<file path="config.mk">
export PLATFORM = ihp-sg13g2
export DESIGN_NAME = hv_wdg_timer
export DESIGN_NICKNAME = d
export VERILOG_FILES = /design/src/rtl/hv_wdg_timer.sv
export SDC_FILE = /design/constraint.sdc
export NUM_CORES = 1
export LEC_CHECK = 0
export BUFFER_PORTS_ARGS = -buffer_cell sg13g2_buf_4
export CORE_MARGIN = 17
export CORE_UTILIZATION = 56
export CTS_CLUSTER_SIZE = 7
export DETAILED_ROUTE_END_ITERATION = 8
export PLACE_DENSITY = 0.79
export SYNTH_ARGS = -nofsm -noshare
export SYNTH_HDL_FRONTEND = slang
export SYNTH_SLANG_ARGS = --single-unit
</file>
<file path="constraint.sdc">
create_clock -name i_clk -period 5.4 [get_ports i_clk]
set_clock_uncertainty 0.15 [all_clocks]
set_input_delay 0.54 -clock i_clk [delete_from_list [all_inputs] [get_ports i_clk]]
set_output_delay 0.54 -clock i_clk [all_outputs]
set_load 0.02 [all_outputs]
</file>
<file path="src/rtl/hv_wdg_timer.sv">
// ============================================================================
// hv_wdg_timer
// ----------------------------------------------------------------------------
// Watchdog timer for the HV control path. A free-running prescaler divides
// i_clk into watchdog ticks; every tick advances a tick counter that must be
// refreshed (kicked) before it reaches the configured threshold. When the
// threshold is reached the block parks in TMO and raises a sticky error that
// the control FSM consumes as its watchdog timeout input.
//
// Parameters
//   WDG_CNT_W  width of the tick counter and of the timeout threshold
//   PRE_DIV    i_clk cycles per watchdog tick (must be >= 2)
//
// Ports
//   i_clk              sole clock, all state updates on the rising edge
//   i_rst              synchronous, active-high reset
//   i_wdg_scan_en      watchdog enable (high while the control FSM is in
//                      NML_ST/FAULT_ST); low forces IDLE with cleared counters
//   i_wdg_kick         single-cycle refresh pulse
//   i_wdg_tmo_cfg      timeout threshold in ticks, 0 disables the timeout
//   i_wdg_err_clr      single-cycle clear of the sticky timeout error
//   o_reg_wdg_tmo_err  sticky timeout error (registered)
//   o_wdg_cnt          current tick count (registered)
//   o_wdg_st           state: 0 IDLE, 1 RUN, 2 TMO (registered)
// ============================================================================
module hv_wdg_timer #(
    parameter int WDG_CNT_W = 16,
    parameter int PRE_DIV   = 100
) (
    input  logic                 i_clk,
    input  logic                 i_rst,
    input  logic                 i_wdg_scan_en,
    input  logic                 i_wdg_kick,
    input  logic [WDG_CNT_W-1:0] i_wdg_tmo_cfg,
    input  logic                 i_wdg_err_clr,
    output logic                 o_reg_wdg_tmo_err,
    output logic [WDG_CNT_W-1:0] o_wdg_cnt,
    output logic [1:0]           o_wdg_st
);

    // ------------------------------------------------------------------------
    // Local constants
    // ------------------------------------------------------------------------
    localparam int                   PRE_W    = (PRE_DIV > 2) ? $clog2(PRE_DIV) : 1;
    localparam logic [PRE_W-1:0]     PRE_LAST = PRE_W'(PRE_DIV - 1);
    localparam logic [PRE_W-1:0]     PRE_ONE  = PRE_W'(1);
    localparam logic [PRE_W-1:0]     PRE_ZERO = '0;
    localparam logic [WDG_CNT_W-1:0] CNT_ONE  = WDG_CNT_W'(1);
    localparam logic [WDG_CNT_W-1:0] CNT_ZERO = '0;

    // Encoding 2'd3 is unused; the default branch below returns it to IDLE.
    typedef enum logic [1:0] {
        ST_IDLE = 2'd0,
        ST_RUN  = 2'd1,
        ST_TMO  = 2'd2
    } wdg_st_e;

    // ------------------------------------------------------------------------
    // State registers and next-state values
    // ------------------------------------------------------------------------
    wdg_st_e              st_q,  st_d;
    logic [PRE_W-1:0]     pre_q, pre_d;
    logic [WDG_CNT_W-1:0] cnt_q, cnt_d;
    logic                 err_q, err_d;

    // Timeout raised this cycle; used so that a coincident err_clr loses.
    logic                 err_set;

    // ------------------------------------------------------------------------
    // Helper decodes
    // ------------------------------------------------------------------------
    logic                 pre_tick;
    logic                 cfg_zero;
    logic [WDG_CNT_W-1:0] cfg_m1;
    logic                 cnt_at_limit;

    assign pre_tick = (pre_q == PRE_LAST);
    assign cfg_zero = (i_wdg_tmo_cfg == CNT_ZERO);
    assign cfg_m1   = i_wdg_tmo_cfg - CNT_ONE;

    // ">=" rather than "==": if the threshold is lowered below the current
    // count mid-run, the next tick still times out instead of letting the
    // counter run on and wrap.
    assign cnt_at_limit = (cnt_q >= cfg_m1);

    // ------------------------------------------------------------------------
    // Next-state logic
    // ------------------------------------------------------------------------
    // NOTE: every signal driven here gets a default at the top of the block,
    // so no path through the case statement can leave it unassigned and infer
    // a latch.
    always_comb begin
        st_d    = st_q;
        pre_d   = pre_q;
        cnt_d   = cnt_q;
        err_set = 1'b0;

        if (!i_wdg_scan_en) begin
            // Disable outranks kick, tick, timeout and err_clr.
            st_d  = ST_IDLE;
            pre_d = PRE_ZERO;
            cnt_d = CNT_ZERO;
        end else begin
            case (st_q)
                ST_IDLE: begin
                    // Kick is ignored here; counters start from zero in RUN.
                    st_d  = ST_RUN;
                    pre_d = PRE_ZERO;
                    cnt_d = CNT_ZERO;
                end

                ST_RUN: begin
                    if (i_wdg_kick) begin
                        // Kick beats a coincident tick or timeout.
                        pre_d = PRE_ZERO;
                        cnt_d = CNT_ZERO;
                    end else if (cfg_zero) begin
                        // Timeout disabled: hold everything at zero so that
                        // enabling a threshold later starts a clean period.
                        pre_d = PRE_ZERO;
                        cnt_d = CNT_ZERO;
                    end else if (pre_tick) begin
                        pre_d = PRE_ZERO;
                        if (cnt_at_limit) begin
                            st_d    = ST_TMO;
                            cnt_d   = i_wdg_tmo_cfg;
                            err_set = 1'b1;
                        end else begin
                            cnt_d = cnt_q + CNT_ONE;
                        end
                    end else begin
                        pre_d = pre_q + PRE_ONE;
                    end
                end

                ST_TMO: begin
                    // Counters frozen, kick ignored; only err_clr leaves.
                    if (i_wdg_err_clr) begin
                        st_d  = ST_RUN;
                        pre_d = PRE_ZERO;
                        cnt_d = CNT_ZERO;
                    end
                end

                default: begin
                    st_d  = ST_IDLE;
                    pre_d = PRE_ZERO;
                    cnt_d = CNT_ZERO;
                end
            endcase
        end

        // Sticky error: a new timeout wins over a same-edge clear; otherwise
        // err_clr clears it in any state, and disable does not touch it.
        err_d = err_set | (err_q & ~i_wdg_err_clr);
    end

    // ------------------------------------------------------------------------
    // State registers
    // ------------------------------------------------------------------------
    // NOTE: clocked state uses non-blocking assignments so every register
    // samples the pre-edge values regardless of statement order.
    always_ff @(posedge i_clk) begin
        if (i_rst) begin
            st_q  <= ST_IDLE;
            pre_q <= PRE_ZERO;
            cnt_q <= CNT_ZERO;
            err_q <= 1'b0;
        end else begin
            st_q  <= st_d;
            pre_q <= pre_d;
            cnt_q <= cnt_d;
            err_q <= err_d;
        end
    end

    // ------------------------------------------------------------------------
    // Outputs: straight from flops, no input-to-output combinational path
    // ------------------------------------------------------------------------
    assign o_reg_wdg_tmo_err = err_q;
    assign o_wdg_cnt         = cnt_q;
    assign o_wdg_st          = st_q;

endmodule
</file>
# ---- Word level (Yosys, flattened, before mapping)
# Cells that the tools add are included.
dict set report word_totals {
  wordCells 49
  register_bits 26
  in_bits 21
  output_inout_bits 19
}
dict set report classes {
  n_lt_le_gt_ge 1
  bitwise 4
  muxes 23
  eq_ne 9
  addsub 3
  n_reduce_logical 5
}
# operator count
set op_table {}
lappend op_table {{2-to-1 mux 16 bit} 5}
lappend op_table {{one-hot mux 16 bit (2 select lines)} 1}
lappend op_table {{2-to-1 mux 7 bit} 4}
lappend op_table {{adder 16 x 1 -> 16 bit (second input constant)} 1}
lappend op_table {{greater-or-equal comparator 16 bit} 1}
lappend op_table {{zero test 16 bit} 1}
lappend op_table {{subtractor 16 x 1 -> 16 bit (second input constant)} 1}
lappend op_table {{one-hot mux 7 bit (2 select lines)} 1}
lappend op_table {{2-to-1 mux 2 bit} 5}
lappend op_table {{inequality test 2 bit (second input constant)} 5}
lappend op_table {{adder 7 x 1 -> 7 bit (second input constant)} 1}
lappend op_table {{== test 7 bit (second input constant)} 1}
lappend op_table {{2-to-1 mux 1 bit} 6}
lappend op_table {{one-hot mux 2 bit (3 select lines)} 1}
lappend op_table {{AND reduction 5 bit} 1}
lappend op_table {{inequality test 4 bit (second input constant)} 1}
lappend op_table {{== test 2 x 1 -> 1 bit (second input constant)} 1}
lappend op_table {{== test 2 bit (second input constant)} 1}
lappend op_table {{zero test 2 bit} 1}
lappend op_table {{inverter 1 bit} 2}
lappend op_table {{AND reduction 2 bit} 1}
lappend op_table {{OR reduction 2 bit} 1}
lappend op_table {{AND 1 bit} 1}
lappend op_table {{bitwise OR 1 bit} 1}

# ---- Logic depth before layout (Yosys ltp)
# Gate-level depths: netlist of the first run.
dict set report logic_depth {
  ltp_word 9
  mapped_depth 15
  depth_no_buf 11
}

# ---- Least setup slack after synthesis of the first run
# OpenSTA, ideal clock, no wires.
dict set report synth_timing {
  path_type {input -> register}
  from {input i_wdg_tmo_cfg[1]}
  to {register cnt_q[0] (netlist: o_wdg_cnt[0])}
  stages 14
  path_buffers 3
  setup_ps 130
  slack_ps 2764
  t_required_ps 5120
  t_arrival_ps 2356
  cell_sequence {buf_8 or4_1 buf_4 nor4_2 nand3b_1 and2_1 nor2b_1 o21ai_1 and3_1 a22oi_1 a221oi_1 buf_4 mux2_1 o21ai_1}
}
dict set report synth_via {
  elab_chain_len 7
  elab_cells_between_ends 10
  cone_classes {add/sub (1); order compare (1); eq/ne (1); mux (5); reduce/logical (2)}
}
# item line_no
set synth_rtl {}
lappend synth_rtl {{start, declared} 34} ;# input logic [WDG_CNT_W-1:0] i_wdg_tmo_cfg,
lappend synth_rtl {{subtractor 16 x 1 -> 16 bit} 79} ;# assign cfg_m1 = i_wdg_tmo_cfg - CNT_ONE;
lappend synth_rtl {{greater-or-equal comparator 16 bit} 84} ;# assign cnt_at_limit = (cnt_q >= cfg_m1);
lappend synth_rtl {{2-to-1 mux 16 bit} 124} ;# if (cnt_at_limit) begin
lappend synth_rtl {{2-to-1 mux 16 bit} 122} ;# end else if (pre_tick) begin
lappend synth_rtl {{2-to-1 mux 16 bit} 117} ;# end else if (cfg_zero) begin
lappend synth_rtl {{2-to-1 mux 16 bit} 113} ;# if (i_wdg_kick) begin
lappend synth_rtl {{one-hot mux 16 bit (2 select lines)} 104} ;# case (st_q)
lappend synth_rtl {{end signal, assigned} 172} ;# cnt_q <= cnt_d;
lappend synth_rtl {{end, declared} 63} ;# logic [WDG_CNT_W-1:0] cnt_q, cnt_d;
# Several ways; a longest one is shown, not always the timed one. The select of a mux whose other input is x is not followed.
# A chain may end at the register's enable or synchronous reset.

# ---- Worst setup path after layout of the first run
dict set report layout_timing {
  from {input i_wdg_tmo_cfg[0]}
  to {register cnt_q[1] (netlist: o_wdg_cnt[1])}
}
# Same word-level chain as after synthesis.

==> results of run 1 <==
cells by family (layout without fill, tap and decap cells):
logic type	count (synthesis)	count (layout)	synth area share (%)
simple gates	176	176	39.4
xor+xnor	10	10	3.49
flops	26	26	30.6
other cells	1	26	0.174
compound gates	72	72	18.1
mux	4	4	1.74
buf+inv	30	83	6.54
sequential cells by signal (all words and copies together) (netlist names):
signal	count
o_reg_wdg_tmo_err	1
o_wdg_cnt	16
o_wdg_st	2
pre_q	7
layout by cell type, fill, tap and decap left out, types with 5 or more instances in the layout:
| cell | n |
|---|---|
| nor3_1 | 12 |
| buf_4 | 44 |
| nand2_1 | 28 |
| a221oi_1 | 8 |
| dfrbpq_1 | 26 |
| nand3_1 | 37 |
| nor2_1 | 21 |
| o21ai_1 | 19 |
| tiehi | 26 |
| nand3b_1 | 11 |
| buf_1 | 21 |
| xor2_1 | 6 |
| a22oi_1 | 15 |
| nand4_1 | 5 |
| inv_1 | 18 |
| or3_1 | 7 |
| a21oi_1 | 22 |
| a21o_1 | 8 |
| and2_1 | 13 |
| nor2b_1 | 7 |
| nand2b_1 | 19 |
cell type report:
cell class                      count  area, um^2
Fill cell                         383        2180
Clock inverter                      2        10.9
Inverter                           16        87.1
Multi-Input combinational cell    262        2610
Sequential cell                    26        1270
Timing Repair Buffer               60         719
Clock buffer                        5        72.6
Tie cell                           26         189
metrics by stage:
| stage | util (%) | instances | cell area [um^2] | worst slack, ns |
|---|---|---|---|---|
| 6_report | 69.5 | 397 | 4960 | 2.30 |
| 5_1_grt | 69.5 | 397 | 4960 | 2.03 |
| 4_1_cts | 69.5 | 397 | 4960 | 2.33 |
| 3_5_place_dp | 68.3 | 390 | 4880 | 2.13 |
| 3_3_place_gp | 68.3 | 390 | 4880 | 2.20 |
| 2_1_floorplan | - | 344 | 4350 | 2.76 |
power breakdown:
group / switching, mW / internal, mW / total, mW
clock: 0.0423 / 0.0354 / 0.0778
combinational: 0.0166 / 0.0140 / 0.0307
sequential: 0.000236 / 0.260 / 0.260
per-layer routing:
metal   wire [um]  up-vias
Metal2       4470     1087
Metal4        351        0
Metal3       3480       77
Metal1          -     1291
Metal5          0        -
tightest hold or removal path, cell delays in order, from the launching register on:
cell	delay, ns
dfrbpq_1	0.19
a22oi_1	0.06
inv_1	0.03
worst paths after layout:
check	slack (ns)	to
min	0.16	o_reg_wdg_tmo_err$_SDFF_PP0_
max reg2reg	2.78	o_wdg_cnt[1]$_SDFFE_PP0P_
min reg2reg	0.16	o_reg_wdg_tmo_err$_SDFF_PP0_
max	2.30	o_wdg_cnt[1]$_SDFFE_PP0P_
==> flow_metrics.py, run 1 <==
metrics = {
    "detailed_routing": {
        "routed-via-count": 2455,
        "wl_um": 8290,
        "wire_per_inst_um": 20.9,
        "first_pass_iters": 4,
        "ant_nets": 0,
        "drtIter0Drc": 128,
        "drc": 0,
        "vias_per_cell": 6.18,
    },
    "grt": {
        "busiest_layer": "Metal2",
        "antenna_found_initial": 0,
        "grtUsagemetal4_pct": 0,
        "overflow": 0,
        "grt_pass1_vias": 2364,
        "global_route.usage.metal2_pct": 21.7,
        "grt_usage_pct": 8.18,
        "grt_pass1_wl_um": 13800,
        "grt_use_metal3_pct": 12.1,
        "grt_max_degree": 9,
    },
    "placed_design": {
        "gp_congestion": 0.507,
        "port_buffers": 39,
        "dpl.hpwl_um": 6680,
    },
    "floorplan": {
        "tap_cells": 0,
        "fp.dieArea_mm2": 0.0145,
        "core.rowCount": 22,
        "start_util_pct": 58.3,
        "coreArea_mm2": 0.00715,
        "die_h_um": 120,
        "ioPinCount": 40,
        "fp.dieW_um": 120,
    },
    "timing": {
        "holdWs_ns": 0.162,
        "min_period_over_period_pct": 57.5,
        "finalMaxSlewViolations": 0,
        "relSlewSlack_pct": 84.0,
        "finalSetupTns_ns": 0,
        "period_minus_slack_ns": 3.10,
        "fmax_mhz": 322,
        "hold_viol_final": 0,
        "setup_viol": 0,
        "drv_fanout": 0,
        "rsz0062_at_grt": "no",
        "tightest_slew_ns": 0.402,
    },
    "yosys": {
        "synth.top_cell.area_share_pct": 30.6,
        "netlist_instances": 319,
        "synthesis.area_mm2": 0.00416,
        "synth-warning-count": 1,
        "yosysMostFrequentCell": "nand3_1",
        "syn_avg_cell_area_um2": 13.1,
        "ys_ff_latch": 26,
        "synth_cell_types": 31,
        "synth_flop_cell": "dfrbpq_1",
        "yosysSeqAreaShare_pct": 30.6,
        "yosys-top-cells-area": "dfrbpq_1, nand3_1, nand2_1",
        "synth_common_cells": "nand3_1, nand2_1, dfrbpq_1",
        "synth_top_cell_by_area": "dfrbpq_1",
    },
    "power": {
        "p_leak_nw": 158,
        "pwr_density_cell_mw_per_mm2": 74.3,
        "max-vdd-ir-drop_uv": 1410,
        "total_power_mw": 0.369,
    },
    "clock_network": {
        "cts_buffers": 5,
        "clk_latency_ns": 0.19,
        "clk_path_buf_depth": 2,
        "cts_hold_buf": 0,
        "cts-root-buf": "buf_4",
        "cts_tree": "done",
        "cts_resized": 0,
        "cts_max_level": 2,
        "postCtsSetupBuffers": 0,
        "cts.clk_slew.worst_paths_ns": 0.05,
        "numClockSinks": 26,
    },
    "run_status": {
        "run_status": "complete, no violations",
    },
    "worst_setup_path": {
        "worst_ep_required_time_ns": 5.33,
        "critical-path-slowest-cell": "or4_1",
        "path_buf_inv": 3,
        "worstSetupPathType": "in -> reg",
        "critical_path.startpoint_type": "primary input",
        "critPathTopFamily": "simple AND/OR/NAND/NOR gates",
        "max_stage_delay_ns": 0.32,
        "crit_arrival_ns": 3.03,
        "cp.depth": 14,
        "endpoint_kind": "flip-flop",
        "cpMostUsedCell": "buf_1",
        "reg2reg_depth": 14,
        "cp_cell_sequence": "buf_4, or4_1, nor4_2, nand3b_1, and2_1, nor2b_1, o21ai_1, and3_1, a22oi_1, a221oi_1, buf_1, buf_1, a21oi_1, nand2b_1",
        "critPathLaunch": "i_wdg_tmo_cfg[0]",
        "cp_max_fo": 8,
        "reg2reg_from": "o_wdg_cnt[0]$_SDFFE_PP0P_",
    },
    "flow_run": {
        "drv_cap": 0,
    },
    "final_layout": {
        "nNetsFinal": 418,
        "area_growth_pct": 19.2,
        "diodes": 0,
        "drive_above_1_share_pct": 11.3,
    },
    "hold_path": {
        "hp-class": "reg -> reg",
        "holdCritStartpoint": "o_reg_wdg_tmo_err$_SDFF_PP0_",
        "hold_depth": 2,
    },
}
(Power assumes the default switching activity.)
==> run 2: changes to the inputs <==
CORE_UTILIZATION = 53   (was 56)
PLACE_DENSITY = 0.78   (was 0.79)
clock period = 2.6 ns   (was 5.4 ns; I/O delays follow)
==> flow_metrics.py, run 2 (same netlist as run 1, synthesis figures left out) <==
metrics = {
    "floorplan": {
        "ioPinCount": 40,
        "tap_cells": 0,
        "fp.dieW_um": 123,
        "core.rowCount": 22,
        "start_util_pct": 56.7,
        "coreArea_mm2": 0.00734,
        "fp.dieArea_mm2": 0.0150,
        "die_h_um": 123,
    },
    "worst_setup_path": {
        "cp_cell_sequence": "buf_4, or4_1, or3_1, xnor2_1, a221oi_1, a221oi_1, o21ai_1, o21ai_1, a21o_1, a221oi_1, buf_2, buf_1, a21o_1, nand3_1",
        "critical_path.endpoint": "o_wdg_cnt[14]$_SDFFE_PP0P_",
        "worstSetupPathType": "in -> reg",
        "max_stage_delay_ns": 0.29,
        "reg2reg_from": "o_wdg_cnt[1]$_SDFFE_PP0P_",
        "reg2reg_slack_ns": 0.24,
        "critPathLaunch": "i_wdg_tmo_cfg[0]",
        "reg2reg_depth": 14,
        "critical-path-slowest-cell": "or4_1",
        "critical_path.startpoint_type": "primary input",
        "cpMostUsedCell": "a221oi_1",
        "cp_max_fo": 8,
        "r2r-end": "o_wdg_cnt[14]$_SDFFE_PP0P_",
        "worst_ep_required_time_ns": 2.53,
        "crit_arrival_ns": 2.31,
        "endpoint_kind": "flip-flop",
    },
    "final_layout": {
        "largest_register_ffs": 16,
        "final_cell_mix": "buf_4, nand3_1, nand2_1, buf_1",
        "finalNonFillerCells": 406,
        "drive_above_1_share_pct": 11.6,
        "fin_util_pct": 68.6,
        "area_growth_pct": 21.0,
        "nFillCells": 392,
        "nNetsFinal": 427,
        "diodes": 0,
        "final_area_mm2": 0.00504,
        "mostFrequentLayoutCell": "buf_4",
    },
    "power": {
        "clkPwrFrac_pct": 21.7,
        "p_comb_share_pct": 8.3,
        "total_power_mw": 0.771,
        "p_leak_nw": 167,
        "max-vdd-ir-drop_uv": 3200,
        "pwr_density_cell_mw_per_mm2": 153,
        "swShare_pct": 16.7,
        "power_frac_seq_pct": 70.0,
        "switching_power_mw": 0.129,
        "internal_power_mw": 0.642,
    },
    "detailed_routing": {
        "drc": 0,
        "wl_um": 8670,
        "ant_nets": 0,
        "first_pass_iters": 4,
        "drtIter0Drc": 232,
        "routed-via-count": 2480,
        "vias_per_cell": 6.11,
        "wire_per_inst_um": 21.4,
    },
    "clock_network": {
        "cts_buffers": 5,
        "postCtsSetupBuffers": 0,
        "cts_tree": "done",
        "cts_max_level": 2,
        "cts_resized": 0,
        "cts.clk_slew.worst_paths_ns": 0.06,
        "clk_path_buf_depth": 2,
        "numClockSinks": 26,
        "clk_latency_ns": 0.20,
        "cts_hold_buf": 0,
        "cts-root-buf": "buf_4",
    },
    "grt": {
        "antenna_found_initial": 0,
        "grt_pass1_vias": 2407,
        "grt_pass1_wl_um": 14200,
        "overflow": 0,
        "grt_usage_pct": 7.93,
        "grt_max_degree": 9,
    },
    "hold_path": {
        "hp-class": "in -> reg",
    },
    "placed_design": {
        "post-place-ws_ns": 0.0280,
        "dpl.hpwl_um": 6930,
        "dp.cells": 399,
        "place_area_mm2": 0.00495,
        "gp_congestion": 0.503,
        "port_buffers": 39,
    },
    "timing": {
        "rsz0062_at_grt": "no",
        "setup_viol": 0,
        "holdWs_ns": 0.0983,
        "drv_fanout": 0,
        "period_minus_slack_ns": 2.38,
        "finalMaxSlewViolations": 0,
        "relSlewSlack_pct": 88.8,
        "hold_viol_final": 0,
        "fmax_mhz": 419,
        "layout_setup_ws_ns": 0.216,
        "min_period_over_period_pct": 91.7,
        "finalSetupTns_ns": 0,
        "tightest_slew_ns": 0.280,
    },
    "run_status": {
        "run_status": "complete, no violations",
    },
    "flow_run": {
        "drv_cap": 0,
    },
}
==> run 2: per-layer routing <==
metal	vias up	global-route usage (%)	routed length, um
Metal1	1312	-	-
Metal3	61	11.7	3580
Metal4	4	0	254
Metal5	-	0	12
Metal2	1103	21.3	4820
==> run 2: power by group through the flow <==
stage,clock (mW),combinational (mW),sequential (mW)
floorplan,0,0.0315,0.548
CTS,0.173,0.0627,0.540
finish,0.167,0.0640,0.540
detailed placement,0,0.0623,0.548
global route,0.191,0.0702,0.539
global placement,0,0.0616,0.548
==> run 2: worst max-delay path, delay by kind of cell <==
family                 cells  cell delay [ns]
buffers and inverters      3             0.40
AND/OR/NAND/NOR            3             0.57
XOR/XNOR                   1             0.13
AO/OA/AOI/OAI              7             0.96
==> run 2: layout make-up <==
cell class,count,area [um^2],share of cell area [%]
Clock buffer,5,72.6,1.44
Inverter,16,87.1,1.73
Tie cell,26,189,3.75
Multi-Input combinational cell,262,2610,51.8
Sequential cell,26,1270,25.3
Clock inverter,2,10.9,0.216
Timing Repair Buffer,69,793,15.7
==> run 2: worst min-delay path by stage <==
stage,from,end,slack [ns],cells past startpoint
floorplan,pre_q[0]$_SDFFE_PP0P_,pre_q[0]$_SDFFE_PP0P_,0.15,2
global placement,o_reg_wdg_tmo_err$_SDFF_PP0_,o_reg_wdg_tmo_err$_SDFF_PP0_,0.15,2
detailed placement,o_reg_wdg_tmo_err$_SDFF_PP0_,o_reg_wdg_tmo_err$_SDFF_PP0_,0.15,2
CTS,i_wdg_tmo_cfg[11],o_wdg_cnt[11]$_SDFFE_PP0P_,0.09,3
global route,i_wdg_tmo_cfg[11],o_wdg_cnt[11]$_SDFFE_PP0P_,0.1,3
finish,i_wdg_tmo_cfg[13],o_wdg_cnt[13]$_SDFFE_PP0P_,0.1,3
==> run 3: changes to the inputs <==
BUFFER_PORTS_ARGS = not set   (was -buffer_cell sg13g2_buf_4)
CORE_UTILIZATION = 56   (was 53)
DONT_BUFFER_PORTS = 1   (was not set)
PLACE_DENSITY = 0.76   (was 0.78)
==> flow_metrics.py, run 3 (same netlist as run 1, synthesis figures left out) <==
metrics = {
    "clock_network": {
        "clk_latency_ns": 0.20,
        "cts_max_level": 2,
        "numClockSinks": 26,
        "cts_tree": "done",
        "cts_hold_buf": 0,
        "cts_resized": 0,
        "cts_buffers": 5,
        "postCtsSetupBuffers": 0,
        "cts-root-buf": "buf_4",
        "clk_path_buf_depth": 2,
        "cts.clk_slew.worst_paths_ns": 0.05,
    },
    "timing": {
        "relSlewSlack_pct": 86.4,
        "setup_viol": 0,
        "fmax_mhz": 426,
        "min_period_over_period_pct": 90.2,
        "tightest_slew_ns": 0.342,
        "finalMaxSlewViolations": 0,
        "hold_viol_final": 0,
        "layout_setup_ws_ns": 0.254,
        "finalSetupTns_ns": 0,
        "period_minus_slack_ns": 2.35,
        "drv_fanout": 0,
        "rsz0062_at_grt": "no",
    },
    "final_layout": {
        "diodes": 0,
        "largest_register_ffs": 16,
        "final_area_mm2": 0.00448,
        "final_cell_mix": "nand3_1, nand2_1, buf_1, dfrbpq_1, tiehi",
        "nFillCells": 404,
        "drive_above_1_share_pct": 2.72,
        "nNetsFinal": 389,
        "mostFrequentLayoutCell": "nand3_1",
        "area_growth_pct": 7.49,
    },
    "floorplan": {
        "coreArea_mm2": 0.00715,
        "ioPinCount": 40,
        "start_util_pct": 58.3,
        "fp.dieArea_mm2": 0.0145,
        "fp.dieW_um": 120,
        "core.rowCount": 22,
        "tap_cells": 0,
        "die_h_um": 120,
    },
    "flow_run": {
        "drv_cap": 0,
    },
    "detailed_routing": {
        "wire_per_inst_um": 22.5,
        "routed-via-count": 2336,
        "vias_per_cell": 6.35,
        "drc": 0,
        "first_pass_iters": 4,
        "ant_nets": 0,
        "drtIter0Drc": 166,
        "wl_um": 8270,
    },
    "worst_setup_path": {
        "cpMostUsedCell": "o21ai_1",
        "worstSetupPathType": "in -> reg",
        "endpoint_kind": "flip-flop",
        "worst_ep_required_time_ns": 2.53,
        "reg2reg_depth": 12,
        "cp_cell_sequence": "or4_1, nor4_1, mux2_1, a22oi_1, o21ai_1, o21ai_1, o21ai_1, a21o_1, a221oi_1, buf_1, buf_2, a21o_1, nand3_1",
        "critical_path.startpoint_type": "primary input",
        "max_stage_delay_ns": 0.30,
        "critical-path-slowest-cell": "or4_1",
        "reg2reg_from": "o_wdg_cnt[2]$_SDFFE_PP0P_",
        "crit_arrival_ns": 2.28,
        "critPathLaunch": "i_wdg_tmo_cfg[0]",
        "cp_max_fo": 8,
    },
    "placed_design": {
        "gp_congestion": 0.501,
        "port_buffers": 0,
        "dpl.hpwl_um": 6760,
        "place_area_mm2": 0.00439,
        "post-place-ws_ns": 0.0799,
    },
    "grt": {
        "grt_usage_pct": 8.12,
        "antenna_found_initial": 0,
        "grt_max_degree": 10,
        "grt_pass1_vias": 2234,
        "grt_pass1_wl_um": 13600,
        "overflow": 0,
    },
    "power": {
        "p_leak_nw": 176,
        "pwr_density_cell_mw_per_mm2": 166,
        "clkPwrFrac_pct": 22.4,
        "internal_power_mw": 0.627,
        "p_comb_share_pct": 4.7,
        "switching_power_mw": 0.114,
        "power_frac_seq_pct": 72.9,
        "max-vdd-ir-drop_uv": 1970,
        "swShare_pct": 15.3,
    },
    "hold_path": {
        "hp-class": "in -> reg",
        "holdCritStartpoint": "i_wdg_tmo_cfg[10]",
        "hold_depth": 2,
    },
    "run_status": {
        "run_status": "complete, no violations",
    },
}
[run 3: path summary, 6_finish.rpt]
kind | slack (ns) | end
max reg2reg | 0.28 | o_wdg_cnt[15]$_SDFFE_PP0P_
min reg2reg | 0.20 | pre_q[6]$_SDFFE_PP0P_
max | 0.25 | o_wdg_cnt[10]$_SDFFE_PP0P_
min | 0.03 | o_wdg_cnt[10]$_SDFFE_PP0P_
[run 3: per-stage QoR]
stage                     instances  utilization (%)  hold slack [ns]  total power, mW
after global placement          361             61.5            0.177            0.582
after global routing            368             62.6           0.0240            0.763
after floorplan                 344                -            0.150            0.580
after detailed placement        361             61.5            0.188            0.582
final                           368             62.6           0.0263            0.741
after CTS                       368             62.6           0.0207            0.745
[run 3: critical path: cells and delay by family]
kind	cells	cell delay (ns)
AO/OA/AOI/OAI	7	0.79
buffers and inverters	2	0.32
multiplexers	1	0.24
AND/OR/NAND/NOR	3	0.67
[run 3: cell type report]
type	count	area (um^2)	area share (%)
inverters	16	87.1	1.95
clock buffers	5	72.6	1.62
multi-input cells	262	2610	58.3
clock inverters	2	10.9	0.243
flip-flops and latches	26	1270	28.5
repair buffers	31	232	5.19
tie cells	26	189	4.22
[run 3: per-layer routing]
layer / GRT usage (%) / vias up / wire length [um]
Metal5: 0 / - / 10
Metal2: 21.5 / 1040 / 4330
Metal4: 0 / 2 / 398
Metal3: 12.1 / 61 / 3520
Metal1: - / 1233 / -
[run 3: power groups by stage]
stage / Combinational [mW] / Sequential (mW) / Clock, mW
finish: 0.0346 / 0.540 / 0.166
global placement: 0.0336 / 0.548 / 0
detailed placement: 0.0338 / 0.548 / 0
floorplan: 0.0315 / 0.548 / 0
global route: 0.0393 / 0.539 / 0.184
CTS: 0.0340 / 0.540 / 0.171
